The PDK used here is ASAP7 with modified .lib files: the timing, capacitance and power values were changed, while the .lef, .gds and wire RC files are unchanged. All results below are for the modified .lib, and differ from what the original PDK gives.

### config.mk
export PLATFORM = asap7
export DESIGN_NAME = sound_arbiter
export DESIGN_NICKNAME = d
export VERILOG_FILES = /design/src/rtl/sound_arbiter.sv
export SDC_FILE = /design/constraint.sdc
export NUM_CORES = 1
export LEC_CHECK = 0
export BUFFER_PORTS_ARGS = -buffer_cell BUFx4_ASAP7_75t_R
export CAP_MARGIN = 40
export CELL_PAD_IN_SITES_DETAIL_PLACEMENT = 1
export CELL_PAD_IN_SITES_GLOBAL_PLACEMENT = 2
export CORE_MARGIN = 0.75
export CORE_UTILIZATION = 43
export CORNER = WC
export CTS_BUF_LIST = BUFx16f_ASAP7_75t_R
export CTS_CLUSTER_DIAMETER = 15
export DETAILED_ROUTE_END_ITERATION = 8
export PLACE_DENSITY_LB_ADDON = 0.1
export REMOVE_ABC_BUFFERS = 1
export SKIP_LAST_GASP = 1
export SLEW_MARGIN = 30
export SYNTH_ARGS = -nofsm -noshare
export SYNTH_HDL_FRONTEND = slang
export SYNTH_SLANG_ARGS = --single-unit
export WC_NLDM_LIB_FILES = /design/modified/asap7sc7p5t_AO_RVT_SS_nldm_211120.lib /design/modified/asap7sc7p5t_INVBUF_RVT_SS_nldm_220122.lib /design/modified/asap7sc7p5t_OA_RVT_SS_nldm_211120.lib /design/modified/asap7sc7p5t_SIMPLE_RVT_SS_nldm_211120.lib /design/modified/asap7sc7p5t_SEQ_RVT_SS_nldm_220123.lib
### constraint.sdc
# times in ps, capacitances in fF
create_clock -name clk -period 1120 [get_ports clk]
set_clock_uncertainty 10 [all_clocks]
set_input_delay 112 -clock clk [delete_from_list [all_inputs] [get_ports clk]]
set_output_delay 112 -clock clk [all_outputs]
set_load 1 [all_outputs]
### src/rtl/sound_arbiter.sv
// -----------------------------------------------------------------------------
// sound_arbiter
//   Shares the single speaker pin between the jump, score and game-over sound
//   players. One-cycle requests from game logic are latched as sticky pending
//   bits. The highest-priority pending source (game_over > score > jump) gets a
//   one-cycle start pulse, is timed for its sound length and has its square wave
//   muxed onto audio_out_o. A silent gap separates back-to-back sounds.
//   Game over preempts a running jump or score sound and flushes the queue.
//
// Ports
//   clk            system clock
//   rst_n          synchronous active-low reset
//   enable_i       1 = sound on, 0 = audio forced low (sequencing continues)
//   req_jump_i     one-cycle request, lowest priority
//   req_score_i    one-cycle request, middle priority
//   req_over_i     one-cycle request, highest priority, preempts
//   wave_jump_i    jump player square wave
//   wave_score_i   score player square wave
//   wave_over_i    game-over player square wave
//   start_jump_o   one-cycle start pulse to the jump player
//   start_score_o  one-cycle start pulse to the score player
//   start_over_o   one-cycle start pulse to the game-over player
//   audio_out_o    registered speaker drive
//   busy_o         1 whenever the sequencer is not idle
//   active_src_o   0 none, 1 jump, 2 score, 3 over (START and PLAY only)
// -----------------------------------------------------------------------------
module sound_arbiter #(
    parameter int JUMP_LEN   = 10_000_000,
    parameter int SCORE_LEN  = 5_000_000,
    parameter int OVER_LEN   = 6_400_000,
    parameter int GAP_CYCLES = 250_000,
    parameter int CNT_W      = 24
) (
    input  logic       clk,
    input  logic       rst_n,
    input  logic       enable_i,
    input  logic       req_jump_i,
    input  logic       req_score_i,
    input  logic       req_over_i,
    input  logic       wave_jump_i,
    input  logic       wave_score_i,
    input  logic       wave_over_i,
    output logic       start_jump_o,
    output logic       start_score_o,
    output logic       start_over_o,
    output logic       audio_out_o,
    output logic       busy_o,
    output logic [1:0] active_src_o
);

    typedef enum logic [1:0] {
        ST_IDLE  = 2'd0,
        ST_START = 2'd1,
        ST_PLAY  = 2'd2,
        ST_GAP   = 2'd3
    } state_t;

    localparam logic [1:0] SRC_NONE  = 2'd0;
    localparam logic [1:0] SRC_JUMP  = 2'd1;
    localparam logic [1:0] SRC_SCORE = 2'd2;
    localparam logic [1:0] SRC_OVER  = 2'd3;

    localparam logic [CNT_W-1:0] TIMER_ZERO = {CNT_W{1'b0}};
    localparam logic [CNT_W-1:0] TIMER_ONE  = {{(CNT_W-1){1'b0}}, 1'b1};
    localparam logic [CNT_W-1:0] JUMP_LOAD  = CNT_W'(JUMP_LEN - 1);
    localparam logic [CNT_W-1:0] SCORE_LOAD = CNT_W'(SCORE_LEN - 1);
    localparam logic [CNT_W-1:0] OVER_LOAD  = CNT_W'(OVER_LEN - 1);
    localparam logic [CNT_W-1:0] GAP_LOAD   = (GAP_CYCLES > 0) ? CNT_W'(GAP_CYCLES - 1) : TIMER_ZERO;

    // Source code -> bit position in the pending/start vectors.
    function automatic logic [2:0] src_onehot(input logic [1:0] src);
        logic [2:0] oh;
        case (src)
            SRC_JUMP:  oh = 3'b001;
            SRC_SCORE: oh = 3'b010;
            SRC_OVER:  oh = 3'b100;
            default:   oh = 3'b000;
        endcase
        return oh;
    endfunction

    // Timer preload for a source; the timer counts down to zero inclusive.
    function automatic logic [CNT_W-1:0] src_load(input logic [1:0] src);
        logic [CNT_W-1:0] ld;
        case (src)
            SRC_JUMP:  ld = JUMP_LOAD;
            SRC_SCORE: ld = SCORE_LOAD;
            SRC_OVER:  ld = OVER_LOAD;
            default:   ld = TIMER_ZERO;
        endcase
        return ld;
    endfunction

    // Fixed priority: game over, then score, then jump.
    function automatic logic [1:0] pick_winner(input logic [2:0] cand);
        logic [1:0] w;
        if (cand[2]) begin
            w = SRC_OVER;
        end else if (cand[1]) begin
            w = SRC_SCORE;
        end else if (cand[0]) begin
            w = SRC_JUMP;
        end else begin
            w = SRC_NONE;
        end
        return w;
    endfunction

    state_t           state_q, state_d;
    logic [2:0]       pend_q, pend_d;
    logic [CNT_W-1:0] timer_q, timer_d;
    logic [1:0]       src_q, src_d;
    logic [2:0]       start_q, start_d;
    logic             audio_q, audio_d;
    logic             busy_q, busy_d;

    logic [2:0] req_s;
    logic [2:0] cur_mask_s;
    logic [2:0] req_eff_s;
    logic [2:0] cand_s;
    logic [1:0] winner_s;
    logic       launch_s;
    logic [1:0] launch_src_s;
    logic       wave_sel_s;

    // A request for the sound already starting/playing is dropped, never queued.
    assign req_s      = {req_over_i, req_score_i, req_jump_i};
    assign cur_mask_s = ((state_q == ST_START) || (state_q == ST_PLAY)) ? src_onehot(src_q) : 3'b000;
    assign req_eff_s  = req_s & ~cur_mask_s;
    assign cand_s     = pend_q | req_eff_s;
    assign winner_s   = pick_winner(cand_s);

    // Decide whether the next edge enters START, and for which source.
    always_comb begin
        launch_s     = 1'b0;
        launch_src_s = SRC_NONE;
        case (state_q)
            ST_IDLE: begin
                launch_s     = (winner_s != SRC_NONE);
                launch_src_s = winner_s;
            end
            ST_START, ST_PLAY: begin
                // Only a fresh game-over request can interrupt; req_eff_s already
                // masks it out when game over itself is the running sound.
                launch_s     = req_eff_s[2];
                launch_src_s = SRC_OVER;
            end
            ST_GAP: begin
                launch_s     = (timer_q == TIMER_ZERO) && (winner_s != SRC_NONE);
                launch_src_s = winner_s;
            end
            default: begin
                launch_s     = 1'b0;
                launch_src_s = SRC_NONE;
            end
        endcase
    end

    // Next-state, pending, timer and source selection.
    always_comb begin
        state_d = state_q;
        pend_d  = pend_q | req_eff_s;
        timer_d = timer_q;
        src_d   = src_q;
        if (launch_s) begin
            state_d = ST_START;
            src_d   = launch_src_s;
            timer_d = src_load(launch_src_s);
            // Game over flushes every queued sound; otherwise only the winner's bit clears.
            if (launch_src_s == SRC_OVER) begin
                pend_d = 3'b000;
            end else begin
                pend_d = cand_s & ~src_onehot(launch_src_s);
            end
        end else begin
            case (state_q)
                ST_IDLE: begin
                    state_d = ST_IDLE;
                end
                ST_START: begin
                    state_d = ST_PLAY;
                end
                ST_PLAY: begin
                    if (timer_q == TIMER_ZERO) begin
                        src_d = SRC_NONE;
                        if (GAP_CYCLES > 0) begin
                            state_d = ST_GAP;
                            timer_d = GAP_LOAD;
                        end else begin
                            state_d = ST_IDLE;
                        end
                    end else begin
                        timer_d = timer_q - TIMER_ONE;
                    end
                end
                ST_GAP: begin
                    if (timer_q == TIMER_ZERO) begin
                        state_d = ST_IDLE;
                    end else begin
                        timer_d = timer_q - TIMER_ONE;
                    end
                end
                default: begin
                    state_d = ST_IDLE;
                    src_d   = SRC_NONE;
                    pend_d  = 3'b000;
                    timer_d = TIMER_ZERO;
                end
            endcase
        end
    end

    // Wave mux for the currently selected source.
    always_comb begin
        case (src_q)
            SRC_JUMP:  wave_sel_s = wave_jump_i;
            SRC_SCORE: wave_sel_s = wave_score_i;
            SRC_OVER:  wave_sel_s = wave_over_i;
            default:   wave_sel_s = 1'b0;
        endcase
    end

    // Output next values; start pulses coincide with the START state.
    always_comb begin
        audio_d = enable_i & (state_q == ST_PLAY) & wave_sel_s;
        busy_d  = (state_d != ST_IDLE);
        if (launch_s) begin
            start_d = src_onehot(launch_src_s);
        end else begin
            start_d = 3'b000;
        end
    end

    // Single state/output register bank with synchronous active-low reset.
    always_ff @(posedge clk) begin
        if (!rst_n) begin
            state_q <= ST_IDLE;
            pend_q  <= 3'b000;
            timer_q <= TIMER_ZERO;
            src_q   <= SRC_NONE;
            start_q <= 3'b000;
            audio_q <= 1'b0;
            busy_q  <= 1'b0;
        end else begin
            state_q <= state_d;
            pend_q  <= pend_d;
            timer_q <= timer_d;
            src_q   <= src_d;
            start_q <= start_d;
            audio_q <= audio_d;
            busy_q  <= busy_d;
        end
    end

    assign start_jump_o  = start_q[0];
    assign start_score_o = start_q[1];
    assign start_over_o  = start_q[2];
    assign audio_out_o   = audio_q;
    assign busy_o        = busy_q;
    assign active_src_o  = src_q;

endmodule

### asap7_excerpts/config.mk
# Some lines of asap7/config.mk
# The design's config.mk overrides what is set with ?=.
export DONT_USE_CELLS          = *x1p*_ASAP7* *xp*_ASAP7*
export DONT_USE_CELLS          += SDF* ICG*
export IO_PLACER_H             ?= M4
export IO_PLACER_V             ?= M5
export MIN_ROUTING_LAYER       ?= M2
export MIN_CLK_ROUTING_LAYER   ?= M4
export MAX_ROUTING_LAYER       ?= M7
### asap7_excerpts/tech.lef
# Some lines of asap7/lef/asap7_tech_1x_201209.lef
LAYER M2
  TYPE ROUTING ;
  DIRECTION HORIZONTAL ;
  WIDTH 0.018 ;
  PITCH 0.045 0.036 ;
END M2
LAYER M3
  TYPE ROUTING ;
  DIRECTION VERTICAL ;
  PITCH 0.036 ;
  WIDTH 0.018 ;
END M3
LAYER M4
  TYPE ROUTING ;
  DIRECTION HORIZONTAL ;
  PITCH 0.048 ;
  WIDTH 0.024 ;
END M4
LAYER M5
  TYPE ROUTING ;
  DIRECTION VERTICAL ;
  PITCH 0.048 ;
  WIDTH 0.024 ;
END M5
LAYER M6
  TYPE ROUTING ;
  DIRECTION HORIZONTAL ;
  PITCH 0.064 ;
  WIDTH 0.032 ;
END M6
LAYER M7
  TYPE ROUTING ;
  DIRECTION VERTICAL ;
  PITCH 0.064 ;
  WIDTH 0.032 ;
  TYPE ROUTING ;
  DIRECTION VERTICAL ;
END M7
# Some lines of asap7/lef/asap7sc7p5t_28_R_1x_220121a.lef
SITE asap7sc7p5t
  CLASS CORE ;
  SIZE 0.054 BY 0.270 ;
END asap7sc7p5t
### asap7_excerpts/setRC.tcl
# Some lines of asap7/setRC.tcl
# Resistance in kohm and capacitance in fF, per um of wire. Final timing uses extracted values instead.
set_layer_rc -layer M2 -resistance 4.62311E-02 -capacitance 1.84542E-01
set_layer_rc -layer M3 -resistance 3.63251E-02 -capacitance 1.53955E-01
set_layer_rc -layer M4 -resistance 2.03083E-02 -capacitance 1.89434E-01
set_layer_rc -layer M5 -resistance 1.93005E-02 -capacitance 1.71593E-01
set_layer_rc -layer M6 -resistance 1.18619E-02 -capacitance 1.76146E-01
set_layer_rc -layer M7 -resistance 1.25311E-02 -capacitance 1.47030E-01
set_wire_rc -signal -resistance 3.23151E-02 -capacitance 1.73323E-01
set_wire_rc -clock -resistance 5.13971E-02 -capacitance 1.44549E-01
### asap7_excerpts/modified/cells.lib
/* modified .lib: these are not the original PDK's values */
/* An excerpt, not the whole library; the values are the modified ones that the flow read. It holds,
   for a selection of cell families, the type with the most instances after synthesis of the first
   run. Some cells of the worst setup path after synthesis of the first run are included. Some of
   that path's arcs have their delay table, with only the index points near the path's slews and
   loads. Of an arc's conditions, only those that set its delay on the path are kept. Further tables
   are examples, with their first few index points only. All files have the units and conditions of
   the first. Other cells, attributes and tables are omitted. */
/* /design/modified/asap7sc7p5t_AO_RVT_SS_nldm_211120.lib (modified) */
library (asap7sc7p5t_AO_RVT_SS_nldm_211120) {
  delay_model : table_lookup;
  capacitive_load_unit (1,ff);
  leakage_power_unit : "1pW";
  time_unit : "1ps";
  voltage_unit : "1V";
  nom_voltage : 0.63;
  lu_table_template (delay_template_7x7_x1) {
    variable_1 : input_net_transition;
    variable_2 : total_output_net_capacitance;
  }
  cell (AO21x1_ASAP7_75t_R) {
    area : 0.08748;
    leakage_power () {
      value : 957.342;
    }
    pin (Y) {
      direction : output;
      function : "(A1 * A2) + (B)";
      max_capacitance : 46.08;
    }
    pin (A1) {
      direction : input;
      capacitance : 0.555666;
    }
    pin (A2) {
      direction : input;
      capacitance : 0.570512;
    }
    pin (B) {
      direction : input;
      capacitance : 0.571472;
    }
  }
  cell (AO32x2_ASAP7_75t_R) {
    area : 0.13122;
    pin (Y) {
      direction : output;
      function : "(A1 * A2 * A3) + (B1 * B2)";
      max_capacitance : 92.16;
      timing () {
        related_pin : "B1";
        timing_sense : positive_unate;
        timing_type : combinational;
        when : "(A1 * A2 * !A3 * B2)";
        cell_rise (delay_template_7x7_x1) {
          index_1 ("40, 80");
          index_2 ("2.88, 5.76");
          values ( \
            "83.6354, 99.7343", \
            "101.186, 117.33" \
          );
        }
      }
    }
    pin (A1) {
      direction : input;
      capacitance : 0.511062;
    }
    pin (A2) {
      direction : input;
      capacitance : 0.413969;
    }
    pin (A3) {
      direction : input;
      capacitance : 0.464989;
    }
    pin (B1) {
      direction : input;
      capacitance : 0.450329;
    }
    pin (B2) {
      direction : input;
      capacitance : 0.403175;
    }
  }
}
/* /design/modified/asap7sc7p5t_INVBUF_RVT_SS_nldm_220122.lib (modified) */
library (asap7sc7p5t_INVBUF_RVT_SS_nldm_211120) {
  lu_table_template (delay_template_7x7_x1) {
    variable_1 : input_net_transition;
    variable_2 : total_output_net_capacitance;
  }
  cell (BUFx2_ASAP7_75t_R) {
    area : 0.0729;
    leakage_power () {
      value : 1716.17;
    }
    pin (Y) {
      direction : output;
      function : "A";
      max_capacitance : 92.16;
      timing () {
        related_pin : "A";
        timing_sense : positive_unate;
        timing_type : combinational;
        cell_rise (delay_template_7x7_x1) {
          index_1 ("5, 10, 20");
          index_2 ("1.44, 2.88");
          values ( \
            "28.3122, 34.4576", \
            "30.5129, 36.6857", \
            "34.6805, 40.7977" \
          );
        }
      }
    }
    pin (A) {
      direction : input;
      capacitance : 0.663515;
    }
  }
  cell (INVx1_ASAP7_75t_R) {
    area : 0.04374;
    leakage_power () {
      value : 502.082;
    }
    pin (Y) {
      direction : output;
      function : "!A";
      max_capacitance : 46.08;
      timing () {
        related_pin : "A";
        timing_sense : negative_unate;
        timing_type : combinational;
        cell_rise (delay_template_7x7_x1) {
          index_1 ("5, 10");
          index_2 ("0.72, 1.44, 2.88");
          values ( \
            "11.8239, 17.4017, 28.4157", \
            "13.9295, 19.5459, 30.5724" \
          );
        }
      }
    }
    pin (A) {
      direction : input;
      capacitance : 0.64243;
    }
  }
}
/* /design/modified/asap7sc7p5t_OA_RVT_SS_nldm_211120.lib (modified) */
library (asap7sc7p5t_OA_RVT_SS_nldm_211120) {
  lu_table_template (delay_template_7x7_x1) {
    variable_1 : input_net_transition;
    variable_2 : total_output_net_capacitance;
  }
  cell (OA21x2_ASAP7_75t_R) {
    area : 0.10206;
    leakage_power () {
      value : 2196.2;
    }
    pin (Y) {
      direction : output;
      function : "(A1 * B) + (A2 * B)";
      max_capacitance : 92.16;
      timing () {
        related_pin : "A1";
        timing_sense : positive_unate;
        timing_type : combinational;
        cell_rise (delay_template_7x7_x1) {
          index_1 ("40, 80, 160");
          index_2 ("1.44, 2.88");
          values ( \
            "60.497, 68.8522", \
            "75.5665, 84.0839", \
            "96.5523, 105.465" \
          );
        }
      }
    }
    pin (A1) {
      direction : input;
      capacitance : 0.702817;
    }
    pin (A2) {
      direction : input;
      capacitance : 0.743806;
    }
    pin (B) {
      direction : input;
      capacitance : 0.728303;
    }
  }
}
/* /design/modified/asap7sc7p5t_SIMPLE_RVT_SS_nldm_211120.lib (modified) */
library (asap7sc7p5t_SIMPLE_RVT_SS_nldm_211120) {
  lu_table_template (delay_template_7x7_x1) {
    variable_1 : input_net_transition;
    variable_2 : total_output_net_capacitance;
  }
  power_lut_template (power_template_7x7_x1) {
    variable_1 : input_transition_time;
    variable_2 : total_output_net_capacitance;
  }
  cell (AND3x1_ASAP7_75t_R) {
    area : 0.08748;
    leakage_power () {
      value : 1025.3;
    }
    pin (Y) {
      direction : output;
      function : "(A * B * C)";
      max_capacitance : 46.08;
      internal_power () {
        related_pin : "C";
        rise_power (power_template_7x7_x1) {
          index_1 ("5, 10");
          index_2 ("0.72, 1.44");
          values ( \
            "0.138926, 0.144089", \
            "0.135611, 0.140659" \
          );
        }
      }
    }
    pin (A) {
      direction : input;
      capacitance : 0.724242;
    }
    pin (B) {
      direction : input;
      capacitance : 0.674696;
    }
    pin (C) {
      direction : input;
      capacitance : 0.673653;
    }
  }
  cell (AND3x2_ASAP7_75t_R) {
    area : 0.10206;
    pin (Y) {
      direction : output;
      function : "(A * B * C)";
      max_capacitance : 92.16;
      timing () {
        related_pin : "B";
        timing_sense : positive_unate;
        timing_type : combinational;
        cell_rise (delay_template_7x7_x1) {
          index_1 ("20, 40, 80");
          index_2 ("1.44, 2.88, 5.76, 11.52");
          values ( \
            "46.9667, 54.0041, 65.7235, 86.556", \
            "52.2254, 59.097, 70.7747, 91.5863", \
            "61.6049, 68.7637, 80.623, 101.509" \
          );
        }
      }
    }
    pin (A) {
      direction : input;
      capacitance : 0.72345;
    }
    pin (B) {
      direction : input;
      capacitance : 0.672516;
    }
    pin (C) {
      direction : input;
      capacitance : 0.715733;
    }
  }
  cell (MAJx2_ASAP7_75t_R) {
    area : 0.13122;
    leakage_power () {
      value : 2017.99;
    }
    pin (Y) {
      direction : output;
      function : "(A * B) + (A * C) + (B * C)";
      max_capacitance : 92.16;
      timing () {
        related_pin : "A";
        timing_sense : positive_unate;
        timing_type : combinational;
        cell_rise (delay_template_7x7_x1) {
          index_1 ("5, 10, 20");
          index_2 ("1.44, 2.88, 5.76");
          values ( \
            "44.7111, 53.0153, 67.3957", \
            "46.8619, 55.143, 69.5409", \
            "51.3698, 59.6327, 74.0033" \
          );
        }
      }
    }
    pin (A) {
      direction : input;
      capacitance : 0.761556;
    }
    pin (B) {
      direction : input;
      capacitance : 1.43334;
    }
    pin (C) {
      direction : input;
      capacitance : 1.20919;
    }
  }
  cell (NAND2x1_ASAP7_75t_R) {
    area : 0.08748;
    leakage_power () {
      value : 662.935;
    }
    pin (Y) {
      direction : output;
      function : "(!A) + (!B)";
      max_capacitance : 46.08;
      timing () {
        related_pin : "A";
        timing_sense : negative_unate;
        timing_type : combinational;
        cell_rise (delay_template_7x7_x1) {
          index_1 ("5, 10");
          index_2 ("0.72, 1.44");
          values ( \
            "18.8702, 24.8537", \
            "20.943, 26.9779" \
          );
        }
      }
    }
    pin (A) {
      direction : input;
      capacitance : 1.19312;
    }
    pin (B) {
      direction : input;
      capacitance : 1.19253;
    }
  }
  cell (NOR2x1_ASAP7_75t_R) {
    area : 0.08748;
    leakage_power () {
      value : 1000.87;
    }
    pin (Y) {
      direction : output;
      function : "(!A * !B)";
      max_capacitance : 46.08;
      timing () {
        related_pin : "A";
        timing_sense : negative_unate;
        timing_type : combinational;
        cell_rise (delay_template_7x7_x1) {
          index_1 ("5, 10, 20");
          index_2 ("0.72, 1.44, 2.88");
          values ( \
            "16.4547, 21.9419, 32.7963", \
            "18.3806, 23.9085, 34.8075", \
            "21.7146, 27.2837, 38.2491" \
          );
        }
      }
    }
    pin (A) {
      direction : input;
      capacitance : 1.3633;
    }
    pin (B) {
      direction : input;
      capacitance : 1.3857;
    }
  }
  cell (OR2x2_ASAP7_75t_R) {
    area : 0.08748;
    leakage_power () {
      value : 1368.65;
    }
    pin (Y) {
      direction : output;
      function : "(A) + (B)";
      max_capacitance : 92.16;
      timing () {
        related_pin : "A";
        timing_sense : positive_unate;
        timing_type : combinational;
        cell_rise (delay_template_7x7_x1) {
          index_1 ("5, 10, 20");
          index_2 ("1.44, 2.88, 5.76");
          values ( \
            "21.2038, 25.5168, 33.323", \
            "22.7344, 27.0434, 34.8742", \
            "25.6346, 29.9325, 37.7445" \
          );
        }
      }
    }
    pin (A) {
      direction : input;
      capacitance : 0.605484;
    }
    pin (B) {
      direction : input;
      capacitance : 0.623131;
    }
  }
  cell (XNOR2x2_ASAP7_75t_R) {
    area : 0.16038;
    leakage_power () {
      value : 2295.97;
    }
    pin (Y) {
      direction : output;
      function : "(A * B) + (!A * !B)";
      max_capacitance : 92.16;
      timing () {
        related_pin : "A";
        timing_sense : positive_unate;
        timing_type : combinational;
        when : "B";
        cell_rise (delay_template_7x7_x1) {
          index_1 ("5, 10");
          index_2 ("1.44, 2.88");
          values ( \
            "48.6611, 57.6415", \
            "50.6806, 59.6642" \
          );
        }
      }
      internal_power () {
        related_pin : "B";
        when : "!A";
        rise_power (power_template_7x7_x1) {
          index_1 ("5, 10");
          index_2 ("1.44, 2.88");
          values ( \
            "0.584495, 0.592834", \
            "0.579146, 0.58731" \
          );
        }
      }
    }
    pin (A) {
      direction : input;
      capacitance : 1.18187;
    }
    pin (B) {
      direction : input;
      capacitance : 1.12502;
    }
  }
}
/* /design/modified/asap7sc7p5t_SEQ_RVT_SS_nldm_220123.lib (modified) */
library (asap7sc7p5t_SEQ_RVT_SS_nldm_220123) {
  lu_table_template (delay_template_7x7) {
    variable_1 : input_net_transition;
    variable_2 : total_output_net_capacitance;
  }
  power_lut_template (passive_power_template_7x1) {
    variable_1 : input_transition_time;
  }
  cell (DFFHQNx1_ASAP7_75t_R) {
    area : 0.2916;
    leakage_power () {
      value : 1542.64;
    }
    pin (QN) {
      direction : output;
      function : "IQN";
      max_capacitance : 46.08;
      timing () {
        related_pin : "CLK";
        timing_sense : non_unate;
        timing_type : rising_edge;
        cell_rise (delay_template_7x7) {
          index_1 ("5, 10, 20");
          index_2 ("2.88, 5.76");
          values ( \
            "113.089, 139.901", \
            "115.385, 142.192", \
            "120.047, 146.864" \
          );
        }
      }
    }
    pin (CLK) {
      direction : input;
      capacitance : 0.571697;
      internal_power () {
        when : "(!D * !QN)";
        fall_power (passive_power_template_7x1) {
          index_1 ("5, 10");
          values ( \
            "0.604745, 0.601927" \
          );
        }
      }
    }
    pin (D) {
      direction : input;
      capacitance : 0.671649;
    }
    ff (IQN,IQNN) {
      clocked_on : "CLK";
      next_state : "!D";
    }
  }
}
The following results are with the modified .lib, not the original.
; Yosys cells after proc, flatten, opt, wreduce, memory -nomap -nowiden
; Index checks and enable logic that the tools add are counted.
[totals]
register_bits = 36
input_bits = 9
output_inout_bits = 7
elab_cells = 65
[op_classes]
addsub = 1
eq_ne = 10
muxes = 26
bitwise_logic = 7
n_reduce_logical = 14
[ops]
columns = op, count
row1 = 2-to-1 mux 24 bit, 3
row2 = case mux 24 bit (3 select lines), 1
row3 = case mux 24 bit (2 select lines), 1
row4 = logical NOT 24 bit, 1
row5 = "subtractor 24 x 1 -> 24 bit, second input constant", 1
row6 = case mux 3 bit (3 select lines), 2
row7 = 2-to-1 mux 2 bit, 8
row8 = 2-to-1 mux 3 bit, 5
row9 = "== test 2 bit, second input constant", 6
row10 = case mux 2 bit (2 select lines), 2
row11 = case mux 2 bit (4 select lines), 1
row12 = nonzero test 2 bit, 4
row13 = AND 3 bit, 2
row14 = "== test 2 x 1 -> 1 bit, second input constant", 3
row15 = NOT 3 bit, 2
row16 = case mux 1 bit (3 select lines), 2
row17 = AND reduction 2 bit, 3
row18 = OR reduction 2 bit, 2
row19 = "inequality test 3 bit, second input constant", 1
row20 = bitwise OR 3 bit, 1
row21 = nonzero test 3 bit, 1
row22 = AND 1 bit, 2
row23 = logical NOT 2 bit, 1
row24 = logical AND 1 bit, 1
row25 = other kinds (2), 2

; Longest topological paths before layout
; Gate-level depths: netlist of the first run.
[depth]
word_depth = 18
depth_mapped = 9
depth_no_buf = 7

; Worst setup path after synthesis of the first run
; Ideal clock, no wire load.
[synth_path]
kind = register -> register
startpoint = register timer_q[1]
endpoint = register timer_q[12]
setup_time_ps = 38.0
arrival_ps = 649.8
required_ps = 1072.0
slack_ps = 422.2
stages_incl_launch_ff = 8
n_path_buf = 0
synth_period_minus_slack_ps = 697.8
cell_sequence = DFFHQNx1 > AND5x2 > AND3x2 > AND3x2 > AO21x2 > AO32x2 > OA21x2 > OA211x2
[synth_between]
elab_chain_cells = 5
word_cells_on_any_way = 11
classes_between = 1 x add/sub / 1 x eq/ne / 5 x mux / 4 x reduce/logical
[synth_rtl]
columns = element, line
row1 = from (decl), 111  ; logic [CNT_W-1:0] timer_q, timer_d;
row2 = from (signal assigned), 247  ; timer_q <= timer_d;
row3 = branches (longest 5 deep; another with subtractor 24 x 1 -> 24 bit), n/a
; Several ways; the timed one is not identified. The select of a mux whose other input is x is not followed.
; A chain may end at the register's enable or synchronous reset.

; Final worst setup path of the first run
[layout_path]
startpoint = register timer_q[1]
endpoint = register timer_q[15]
; Same word-level chain as after synthesis.

; The excerpt's cells in the synthesized netlist of the first run
[synth_cell_usage]
columns = lib_cell, count, area_um2
row1 = DFFHQNx1, 36, 10.498
row2 = INVx1, 23, 1.006
row3 = AND3x1, 18, 1.575
row4 = OA21x2, 15, 1.531
row5 = AO21x1, 15, 1.312
row6 = NAND2x1, 13, 1.137
row7 = XNOR2x2, 10, 1.604
row8 = NOR2x1, 8, 0.700
row9 = BUFx2, 6, 0.437
row10 = OR2x2, 5, 0.437
row11 = AO32x2, 2, 0.262
row12 = AND3x2, 2, 0.204
row13 = MAJx2, 1, 0.131
row14 = other types (25), 84, 9.958
row15 = total, 238, 30.793

; Worst setup path after synthesis of the first run, arc by arc
; Ideal clock, no wire load.
[synth_launch]
kind = register -> register
launch_clock_arrival_ps = 0.0
[synth_arcs]
columns = lib_cell, pins, edges, input_transition_ps, fanout, output_load_fF, arc_delay_ps
row1 = DFFHQNx1, CLK -> QN, rise -> rise, 0.0, 5, 4.90, 129.6
row2 = AND5x2, B -> Y, rise -> rise, 108.8, 7, 4.94, 91.2
row3 = AND3x2, B -> Y, rise -> rise, 54.4, 7, 5.03, 71.3
row4 = AND3x2, B -> Y, rise -> rise, 51.2, 3, 3.34, 63.7
row5 = AO21x2, A2 -> Y, rise -> rise, 39.1, 5, 5.63, 78.7
row6 = AO32x2, B1 -> Y, rise -> rise, 68.6, 5, 3.14, 97.7
row7 = OA21x2, A1 -> Y, rise -> rise, 52.2, 1, 0.66, 60.5
row8 = OA211x2, A2 -> Y, rise -> rise, 23.9, 1, 0.67, 57.0
[synth_path_end]
arrival_ps = 649.8
required_ps = 1072.0
slack_ps = 422.2

The following results are with the modified .lib, not the original.
==> results of run 1 <==
synthesized netlist by cell type, types with 2 or more instances:
cell and instances:
NAND2x1 13, INVx1 23, XNOR2x2 10, BUFx2 6, OA211x2 8, OR3x1 3, AND2x2 16, BUFx6f 2
OR2x2 5, OAI22x1 2, OA21x2 15, XNOR2x1 2, AND5x1 4, AND3x1 18, DFFHQNx1 36, AO31x2 2
AND4x1 11, NOR2x1 8, AOI21x1 6, AND3x2 2, AO32x2 2, OAI21x1 7, AO32x1 6, AO21x2 3
AO21x1 15
worst max-delay path: cells and delay by family, from the launching register on:
| kind | cells | cell delay (ps) |
|---|---|---|
| flops | 1 | 141 |
| buf+inv | 1 | 94 |
| simple gates | 3 | 219 |
| compound gates | 3 | 299 |
| xor+xnor | 1 | 70 |
power breakdown:
group          switching [µW]  leakage [µW]  internal [µW]
Combinational            34.6         0.203           46.6
Sequential               12.2        0.0500           59.6
Clock                    15.8        0.0342           30.5
cells by family (layout without fill, tap and decap cells):
group                    count (synthesis)  after routing  synth area share (%)
AO/OA/AOI/OAI                           70             70                 25.62
XOR/XNOR                                14             14                 7.434
adder cells (fa/ha/maj)                  1              1                0.4261
flip-flops                              36             36                 34.09
AND/OR/NAND/NOR                         84             84                 26.14
buffers and inverters                   33             47                 6.297
path summary, 6_finish.rpt:
kind                            slack [ps]  startpoint           to  cells after the start
worst max-delay path                   254  timer_q[1]  timer_q[15]                      8
worst min-delay path                    73    enable_i  audio_out_o                      2
worst max register to register         254  timer_q[1]  timer_q[15]                      8
worst min register to register         130   pend_q[2]    pend_q[2]                      2
layout make-up:
class	count	area (µm²)	area share, %
Multi-Input combinational cell	169	18.36	52.33
Clock buffer	5	1.604	4.572
Inverter	23	1.006	2.868
Tap cell	62	1.808	5.154
Clock inverter	3	0.2041	0.5819
Timing Repair Buffer	16	1.604	4.572
Sequential cell	36	10.50	29.93
state kept, by name, indices dropped and copies added, names as in the netlist:
signal and count:
timer_q 24, audio_out_o 1, pend_q 3, active_src_o 2
start_q 3, state_q 2, busy_o 1
cell usage in the layout, fill, tap and decap left out, drive strengths merged:
cell | synthesis | final
DFFHQN | 36 | 36
INV | 23 | 26
BUF | 10 | 21
AND3 | 20 | 20
AO21 | 18 | 18
AND2 | 17 | 17
OA21 | 15 | 15
NAND2 | 14 | 14
XNOR2 | 12 | 12
AND4 | 11 | 11
NOR2 | 8 | 8
OA211 | 8 | 8
AO32 | 8 | 8
OAI21 | 7 | 7
AOI21 | 6 | 6
OR2 | 5 | 5
AND5 | 5 | 5
OR3 | 3 | 3
AO31 | 2 | 2
OAI22 | 2 | 2
XOR2 | 2 | 2
AO22 | 2 | 2
MAJ | 1 | 1
NAND3 | 1 | 1
OA22 | 1 | 1
AO221 | 1 | 1
layer usage:
metal,up-vias,part of all wire [%]
M7,-,0
M2,1214,45
M1,867,-
M3,78,48
M4,15,5.3
M5,0,1.4
M6,0,0
metrics by stage:
stage / instances / power [µW] / worst slack, ps
after global placement: 306 / 154.0 / 272.3
after detailed placement: 306 / 154.0 / 263.6
after CTS: 314 / 199.6 / 259.4
after floorplan: 228 / 141.7 / 310.1
after global routing: 314 / 204.9 / 224.4
final: 314 / 199.5 / 254.3
==> impl_metrics.py, run 1 <==
metrics = {
    "status": {
        "outcome": "completed",
    },
    "job": {
        "maxCapViolCount": 0,
    },
    "grt": {
        "grt.busiest_layer": "M2",
        "grt_use_total_pct": 8.133,
        "grt_pass1_vias": 2083,
        "grtUsagem2_pct": 19.33,
        "grt_max_degree": 38,
        "gr-usage-m4_pct": 2.633,
        "overflow": 0,
        "grt_use_m3_pct": 15.94,
        "grt_pass1_wl_um": 998,
    },
    "timing": {
        "holdWs_ps": 73.35,
        "hold_viol_final": 0,
        "worstMarginPinSlew_ps": 204.5,
        "setup-tns-final_ps": 0,
        "rsz0062_at_grt": "false",
        "fmax_mhz": 1155,
        "setup_viol_count_final": 0,
        "slew_headroom_pct": 36.11,
        "layout_min_cycle_time_ps": 865.7,
        "maxSlewViolCount": 0,
        "fin_crit_sh_pct": 77.29,
    },
    "cts": {
        "clock_tree.buffer_depth": 2,
        "cts_tree": "done",
        "clkTransAtPathRegs_ps": 18,
        "clock_latency_ps": 71,
        "root_buffer": "BUFx16f",
        "ctsHtreeMaxLevel": 2,
        "cts_resized": 0,
        "holdBufCountCts": 0,
        "cts_setup_buffers": 0,
        "cts_buffers": 5,
        "clock-sinks": 36,
    },
    "die": {
        "initial_core_util_pct": 43.67,
        "fp.dieW_um": 9.962,
        "design.die.area_um2": 99.24,
        "io_pins": 16,
        "num_rows": 31,
        "coreArea_um2": 70.51,
        "die_h_um": 9.962,
    },
    "yosys": {
        "ys.flop_type": "DFFHQNx1",
        "postSynthAreaPerCell_um2": 0.1294,
        "synthCells": 238,
        "synth_warnings": 1,
        "synth_area_um2": 30.79,
        "synth-seq-area-share_pct": 34.09,
        "yosys.area.top_type_share_pct": 34.09,
        "synth.distinct_cells": 38,
        "synth_top_area_cell": "DFFHQNx1",
        "ys_ff_latch": 36,
        "synth_area_leaders": "DFFHQNx1 34%, XNOR2x2 5.2%, AND3x1 5.1%",
        "postSynth.asyncResetShare_pct": 0,
    },
    "critical_path": {
        "critical_path.max_stage_delay_ps": 141,
        "start_kind": "flip-flop",
        "cp_max_fo": 9,
        "arrival_ps": 895,
        "critPathRequiredTime_ps": 1149,
        "cp-end-kind": "flip-flop",
        "crit_chain": "AND5x2, AND4x1, AO21x1, OAI21x1, BUFx2, AND3x1, XNOR2x2, AO22x1",
        "path_class": "reg2reg",
        "cpMaxStageDelayCell": "DFFHQNx1",
    },
    "cells_and_area": {
        "final_net_count": 260,
        "design_area_um2": 35.08,
        "antenna-diode-count": 0,
        "utilization_pct": 49.75,
        "area_delta_synth_final_pct": 13.92,
        "fillers": 468,
        "drive_gt1_share_pct": 37.30,
    },
    "placement": {
        "portBuffers": 15,
        "postPlaceCellArea_um2": 33.27,
        "gp_congestion": 0.5394,
        "dp_hpwl_um": 464.5,
    },
    "pwr": {
        "power_leakage_uw": 0.2874,
        "ir_drop_v": 0.001420,
        "pwr_density_cell_nw_per_um2": 5688,
    },
    "drt": {
        "antenna_left": 0,
        "wire_per_inst_um": 1.990,
        "post_drt_via_cell_ratio": 6.924,
        "initialDrtViolationCount": 63,
        "drc_errors": 0,
        "via_count": 2174,
        "drt-pass1-iter-count": 4,
        "wl_m3_um": 301,
        "wl_m4_um": 33,
        "wl_m2_um": 280,
        "finalWirelength_um": 625,
    },
    "hold_path": {
        "hold_path.class": "in2reg",
    },
}
Note: power is estimated with default switching activity, not from simulation.
==> inputs of run 2 (changes only) <==
CORE_UTILIZATION = 36   (was 43)
clock period = 745 ps   (was 1120 ps; I/O delays follow)
The following results are with the modified .lib, not the original.
==> run 2 against run 1 <==
Die area is 16% higher. Worst setup slack worse by 230 ps. First-iteration DRC count is 19% higher. Cell count is 8.0% higher. Combinational power is 68% higher. Sequential cell count stayed put. Via count is 4.9% higher. Critical path type unchanged. Largest power group unchanged.
==> impl_metrics.py, run 2 (synthesized netlist as in run 1, its figures left out) <==
metrics = {
    "status": {
        "outcome": "completed",
    },
    "grt": {
        "grt_use_total_pct": 7.954,
        "grt_pass1_vias": 2261,
        "grt_max_degree": 38,
        "overflow": 0,
        "grt_pass1_wl_um": 1119,
    },
    "timing": {
        "fmax_mhz": 1384,
        "worstMarginPinSlew_ps": 165.2,
        "fin_crit_sh_pct": 97.01,
        "hold_viol_final": 0,
        "rsz0062_at_grt": "false",
        "setup_viol_count_final": 0,
        "maxSlewViolCount": 0,
        "holdWs_ps": 35.45,
        "slew_headroom_pct": 48.37,
        "layout_min_cycle_time_ps": 722.7,
    },
    "drt": {
        "finalWirelength_um": 692,
        "post_drt_via_cell_ratio": 6.726,
        "initialDrtViolationCount": 75,
        "drt-pass1-iter-count": 4,
        "wire_per_inst_um": 2.041,
        "antenna_left": 0,
        "via_count": 2280,
        "drc_errors": 0,
    },
    "critical_path": {
        "path_buf_inv": 1,
        "cp-end-kind": "flip-flop",
        "cp-startpoint": "state_q[0]",
        "arrival_ps": 770,
        "r2r_start": "state_q[0]",
        "start_kind": "flip-flop",
        "cpMaxStageDelayCell": "DFFHQNx1",
        "critPathRequiredTime_ps": 792,
        "cp_max_fo": 10,
        "path_class": "reg2reg",
        "critical_path.max_stage_delay_ps": 135,
        "crit_family": "compound AO/OA/AOI/OAI gates",
        "crit_chain": "XNOR2x2, OAI21x1, AND4x1, AO21x2, BUFx2, NAND2x2, AND2x2, AO32x2",
    },
    "cts": {
        "cts_setup_buffers": 0,
        "root_buffer": "BUFx16f",
        "clkTransAtPathRegs_ps": 19,
        "clock-sinks": 36,
        "holdBufCountCts": 0,
        "cts_resized": 0,
        "clock_latency_ps": 70,
        "cts_tree": "done",
        "clock_tree.buffer_depth": 2,
        "cts_buffers": 5,
        "ctsHtreeMaxLevel": 2,
    },
    "die": {
        "design.die.area_um2": 115.5,
        "num_rows": 34,
        "initial_core_util_pct": 36.33,
        "fp.dieW_um": 10.75,
        "io_pins": 16,
        "die_h_um": 10.75,
        "coreArea_um2": 84.77,
    },
    "pwr": {
        "pwr-share-clk_pct": 22.6,
        "p_int_uw": 212.2,
        "pwr-share-comb_pct": 44.1,
        "pwr_density_cell_nw_per_um2": 8424,
        "pwr-share-seq_pct": 33.3,
        "ir_drop_v": 0.001878,
        "p_sw_uw": 97.22,
        "power_leakage_uw": 0.3108,
        "switching_share_pct": 31.39,
    },
    "cells_and_area": {
        "antenna-diode-count": 0,
        "drive_gt1_share_pct": 41.33,
        "area_delta_synth_final_pct": 19.41,
        "multi_input_area_um2": 18.41,
        "final_net_count": 279,
        "final_common_cell": "DFFHQNx1",
        "largest_register_ffs": 24,
        "instances_no_fill": 339,
        "ff_latch_area_um2": 10.50,
        "fillers": 541,
        "regMostFlops": "timer_q",
        "top_regs": "timer_q x24, pend_q x3, start_q x3",
        "most-common-layout-cells": "36 x DFFHQNx1, 24 x INVx1, 19 x BUFx2",
    },
    "placement": {
        "dp_hpwl_um": 514.9,
        "gp_congestion": 0.5622,
        "portBuffers": 15,
        "dp.cells": 331,
    },
    "hold_path": {
        "hold_path.class": "in2reg",
        "worstHoldStart": "enable_i",
    },
    "job": {
        "maxCapViolCount": 0,
    },
}
## run 2: cell count changes in the layout (fill, tap and decap cells not counted)
cell / previous run / this run
BUFx2: 1 / 19
INVx2: 2 / 0
AND2x2: 16 / 15
AND2x4: 1 / 2
BUFx6f: 0 / 1
INVx1: 23 / 24
INVx3: 0 / 1
## run 2: area by class of cell
type	instances	area share (%)
Tap cell	68	5.393
Inverter	23	2.736
Clock inverter	3	0.5551
Multi-Input combinational cell	169	50.08
Sequential cell	36	28.55
Clock buffer	5	4.362
Timing Repair Buffer	35	8.327
## run 2: power groups by stage
| stage | clock network [µW] | logic, µW | registers (µW) |
|---|---|---|---|
| floorplan | 0 | 106 | 107 |
| global placement | 0 | 136 | 105 |
| detailed placement | 0 | 135 | 105 |
| CTS | 70.5 | 136 | 103 |
| global route | 72.3 | 142 | 104 |
| finish | 69.9 | 137 | 103 |
## run 2: metrics by stage
| step | power [µW] | util [%] | setup TNS, ps | instance area (µm²) | worst slack [ps] |
|---|---|---|---|---|---|
| after global placement | 241.0 | 41.18 | 0 | 34.90 | 38.16 |
| after CTS | 309.9 | 43.31 | 0 | 36.71 | 21.20 |
| final | 309.8 | 43.38 | 0 | 36.77 | 22.27 |
| after global routing | 318.7 | 43.38 | 0 | 36.77 | 6.155 |
| after detailed placement | 240.6 | 41.18 | 0 | 34.90 | 25.71 |
| after floorplan | 212.9 | - | -399.6 | 29.86 | -64.91 |
## run 2: final timing paths
| path | endpoint | slack (ps) | cells after the start |
|---|---|---|---|
| min reg2reg | pend_q[2] | 127 | 2 |
| max reg2reg | timer_q[8] | 22 | 8 |
| min | audio_out_o | 35 | 2 |
| max | timer_q[8] | 22 | 8 |
## run 2: worst reg2reg max path, stage delays in order, from the launching register on
cell and delay (ps):
DFFHQNx1 135, XNOR2x2 118, OAI21x1 49, AND4x1 69, AO21x2 78, BUFx2 54, NAND2x2 52, AND2x2 64
AO32x2 81
## run 2: layer usage
metal | wire [µm] | global-route usage, %
M2 | 304 | 18.79
M3 | 342 | 15.97
M4 | 30 | 1.866
M5 | 13 | 1.904
M6 | 0 | 0
M7 | 0 | 0
==> inputs of run 3 (changes only) <==
CORE_UTILIZATION = 28   (was 36)
clock period = 880 ps   (was 745 ps; I/O delays follow)
The following results are with the modified .lib, not the original.
==> run 3 against run 2 <==
Core utilization shrank 10 points. Count of clock-buffer cells in the layout is the same. Non-clock buffer count shrank 17. Largest power group unchanged.
==> impl_metrics.py, run 3 (synthesized netlist as in run 1, its figures left out) <==
metrics = {
    "status": {
        "outcome": "completed",
    },
    "cts": {
        "clkTransAtPathRegs_ps": 20,
        "cts_setup_buffers": 0,
        "cts_buffers": 5,
        "ctsHtreeMaxLevel": 2,
        "clock-sinks": 36,
        "clock_latency_ps": 70,
        "cts_resized": 0,
        "clock_tree.buffer_depth": 2,
        "root_buffer": "BUFx16f",
        "holdBufCountCts": 0,
        "cts_tree": "done",
    },
    "drt": {
        "dr.max_layer_used": "M5",
        "wl_m2_um": 324,
        "wl_m4_um": 25,
        "finalWirelength_um": 700,
        "post_drt_via_cell_ratio": 6.693,
        "wl_m3_um": 337,
        "wire_per_inst_um": 2.128,
        "drt-pass1-iter-count": 4,
        "antenna_left": 0,
        "via_count": 2202,
        "initialDrtViolationCount": 48,
        "drc_errors": 0,
    },
    "placement": {
        "dp_hpwl_um": 506.7,
        "gp_congestion": 0.5484,
        "portBuffers": 15,
        "dp.cells": 322,
    },
    "cells_and_area": {
        "antenna-diode-count": 0,
        "drive_gt1_share_pct": 37.15,
        "instances_no_fill": 329,
        "final_net_count": 262,
        "ff_latch_area_um2": 10.50,
        "largest_register_ffs": 24,
        "area_delta_synth_final_pct": 15.44,
        "fillers": 629,
        "most-common-layout-cells": "36 x DFFHQNx1, 24 x INVx1, 18 x AND3x1",
        "final_common_cell": "DFFHQNx1",
        "top_regs": "timer_q x24, pend_q x3, start_q x3",
        "regMostFlops": "timer_q",
        "multi_input_area_um2": 18.36,
    },
    "critical_path": {
        "arrival_ps": 802,
        "cpMaxStageDelayCell": "DFFHQNx1",
        "crit_chain": "AND5x2, AND4x1, AO21x1, OAI21x1, BUFx2, AND3x1, XNOR2x2, AO22x1",
        "start_kind": "flip-flop",
        "cp-end-kind": "flip-flop",
        "path_buf_inv": 1,
        "path_class": "reg2reg",
        "critPathRequiredTime_ps": 911,
        "cp_max_fo": 13,
        "crit_family": "simple AND/OR/NAND/NOR gates",
        "critical_path.max_stage_delay_ps": 141,
    },
    "timing": {
        "worstMarginPinSlew_ps": 168.4,
        "hold_viol_final": 0,
        "setup_viol_count_final": 0,
        "maxSlewViolCount": 0,
        "fmax_mhz": 1296,
        "setup-tns-final_ps": 0,
        "fin_crit_sh_pct": 87.68,
        "layout_min_cycle_time_ps": 771.6,
        "rsz0062_at_grt": "false",
        "slew_headroom_pct": 47.36,
    },
    "pwr": {
        "ir_drop_v": 0.001829,
        "power_leakage_uw": 0.2888,
        "pwr_density_cell_nw_per_um2": 7125,
    },
    "die": {
        "io_pins": 16,
        "initial_core_util_pct": 28.65,
        "design.die.area_um2": 143.7,
        "coreArea_um2": 107.5,
        "fp.dieW_um": 11.99,
        "die_h_um": 11.99,
        "num_rows": 38,
    },
    "grt": {
        "grt_pass1_vias": 2186,
        "grt_pass1_wl_um": 1116,
        "overflow": 0,
        "grt_max_degree": 38,
        "grt_use_total_pct": 6.104,
    },
    "job": {
        "maxCapViolCount": 0,
    },
    "hold_path": {
        "hold_path.class": "in2reg",
    },
}
[run 3: final timing paths]
kind,start,to,slack (ps),cells past startpoint
min reg2reg,pend_q[2],pend_q[2],127,2
max reg2reg,timer_q[1],timer_q[15],108,8
min,enable_i,audio_out_o,49,2
max,timer_q[1],timer_q[15],108,8
[run 3: per-stage QoR]
step	setup WS [ps]	util (%)	hold slack [ps]	total power, µW	cell area (µm²)
6_report	108.4	33.07	48.59	253.2	35.55
3_5_place_dp	103.9	31.47	125.9	197.3	33.83
3_3_place_gp	114.1	31.47	125.9	198.2	33.83
5_1_grt	77.70	33.07	47.95	261.0	35.55
4_1_cts	104.5	33.07	48.49	254.7	35.55
2_1_floorplan	70.09	-	79.25	180.3	29.86
[run 3: worst register-to-register path: cells and delay by family (launching register included)]
kind	cells	stage delay (ps)
AOI/OAI and AO/OA	3	211
DFF	1	141
and+or+nand+nor	3	225
buffers and inverters	1	86
xor gates and xnor gates	1	69
[run 3: cell type report]
cell class | count | share of cell area [%]
Clock buffer | 5 | 4.512
Clock inverter | 2 | 0.3281
Inverter | 23 | 2.830
Multi-Input combinational cell | 169 | 51.64
Sequential cell | 36 | 29.53
Tap cell | 76 | 6.235
Timing Repair Buffer | 18 | 4.922
[run 3: layer usage]
| metal | vias to the layer above | track usage, % |
|---|---|---|
| M7 | - | 0 |
| M6 | 0 | 0 |
| M5 | 0 | 1.463 |
| M4 | 19 | 1.386 |
| M3 | 69 | 12.06 |
| M2 | 1246 | 14.68 |
| M1 | 868 | - |
[run 3: power by group]
part           leakage [µW]  internal [µW]  total [µW]  switching [µW]
clock network        0.0332           38.3        57.9            19.5
registers            0.0500           75.9        91.0            15.1
logic                 0.206           59.5         104            44.7
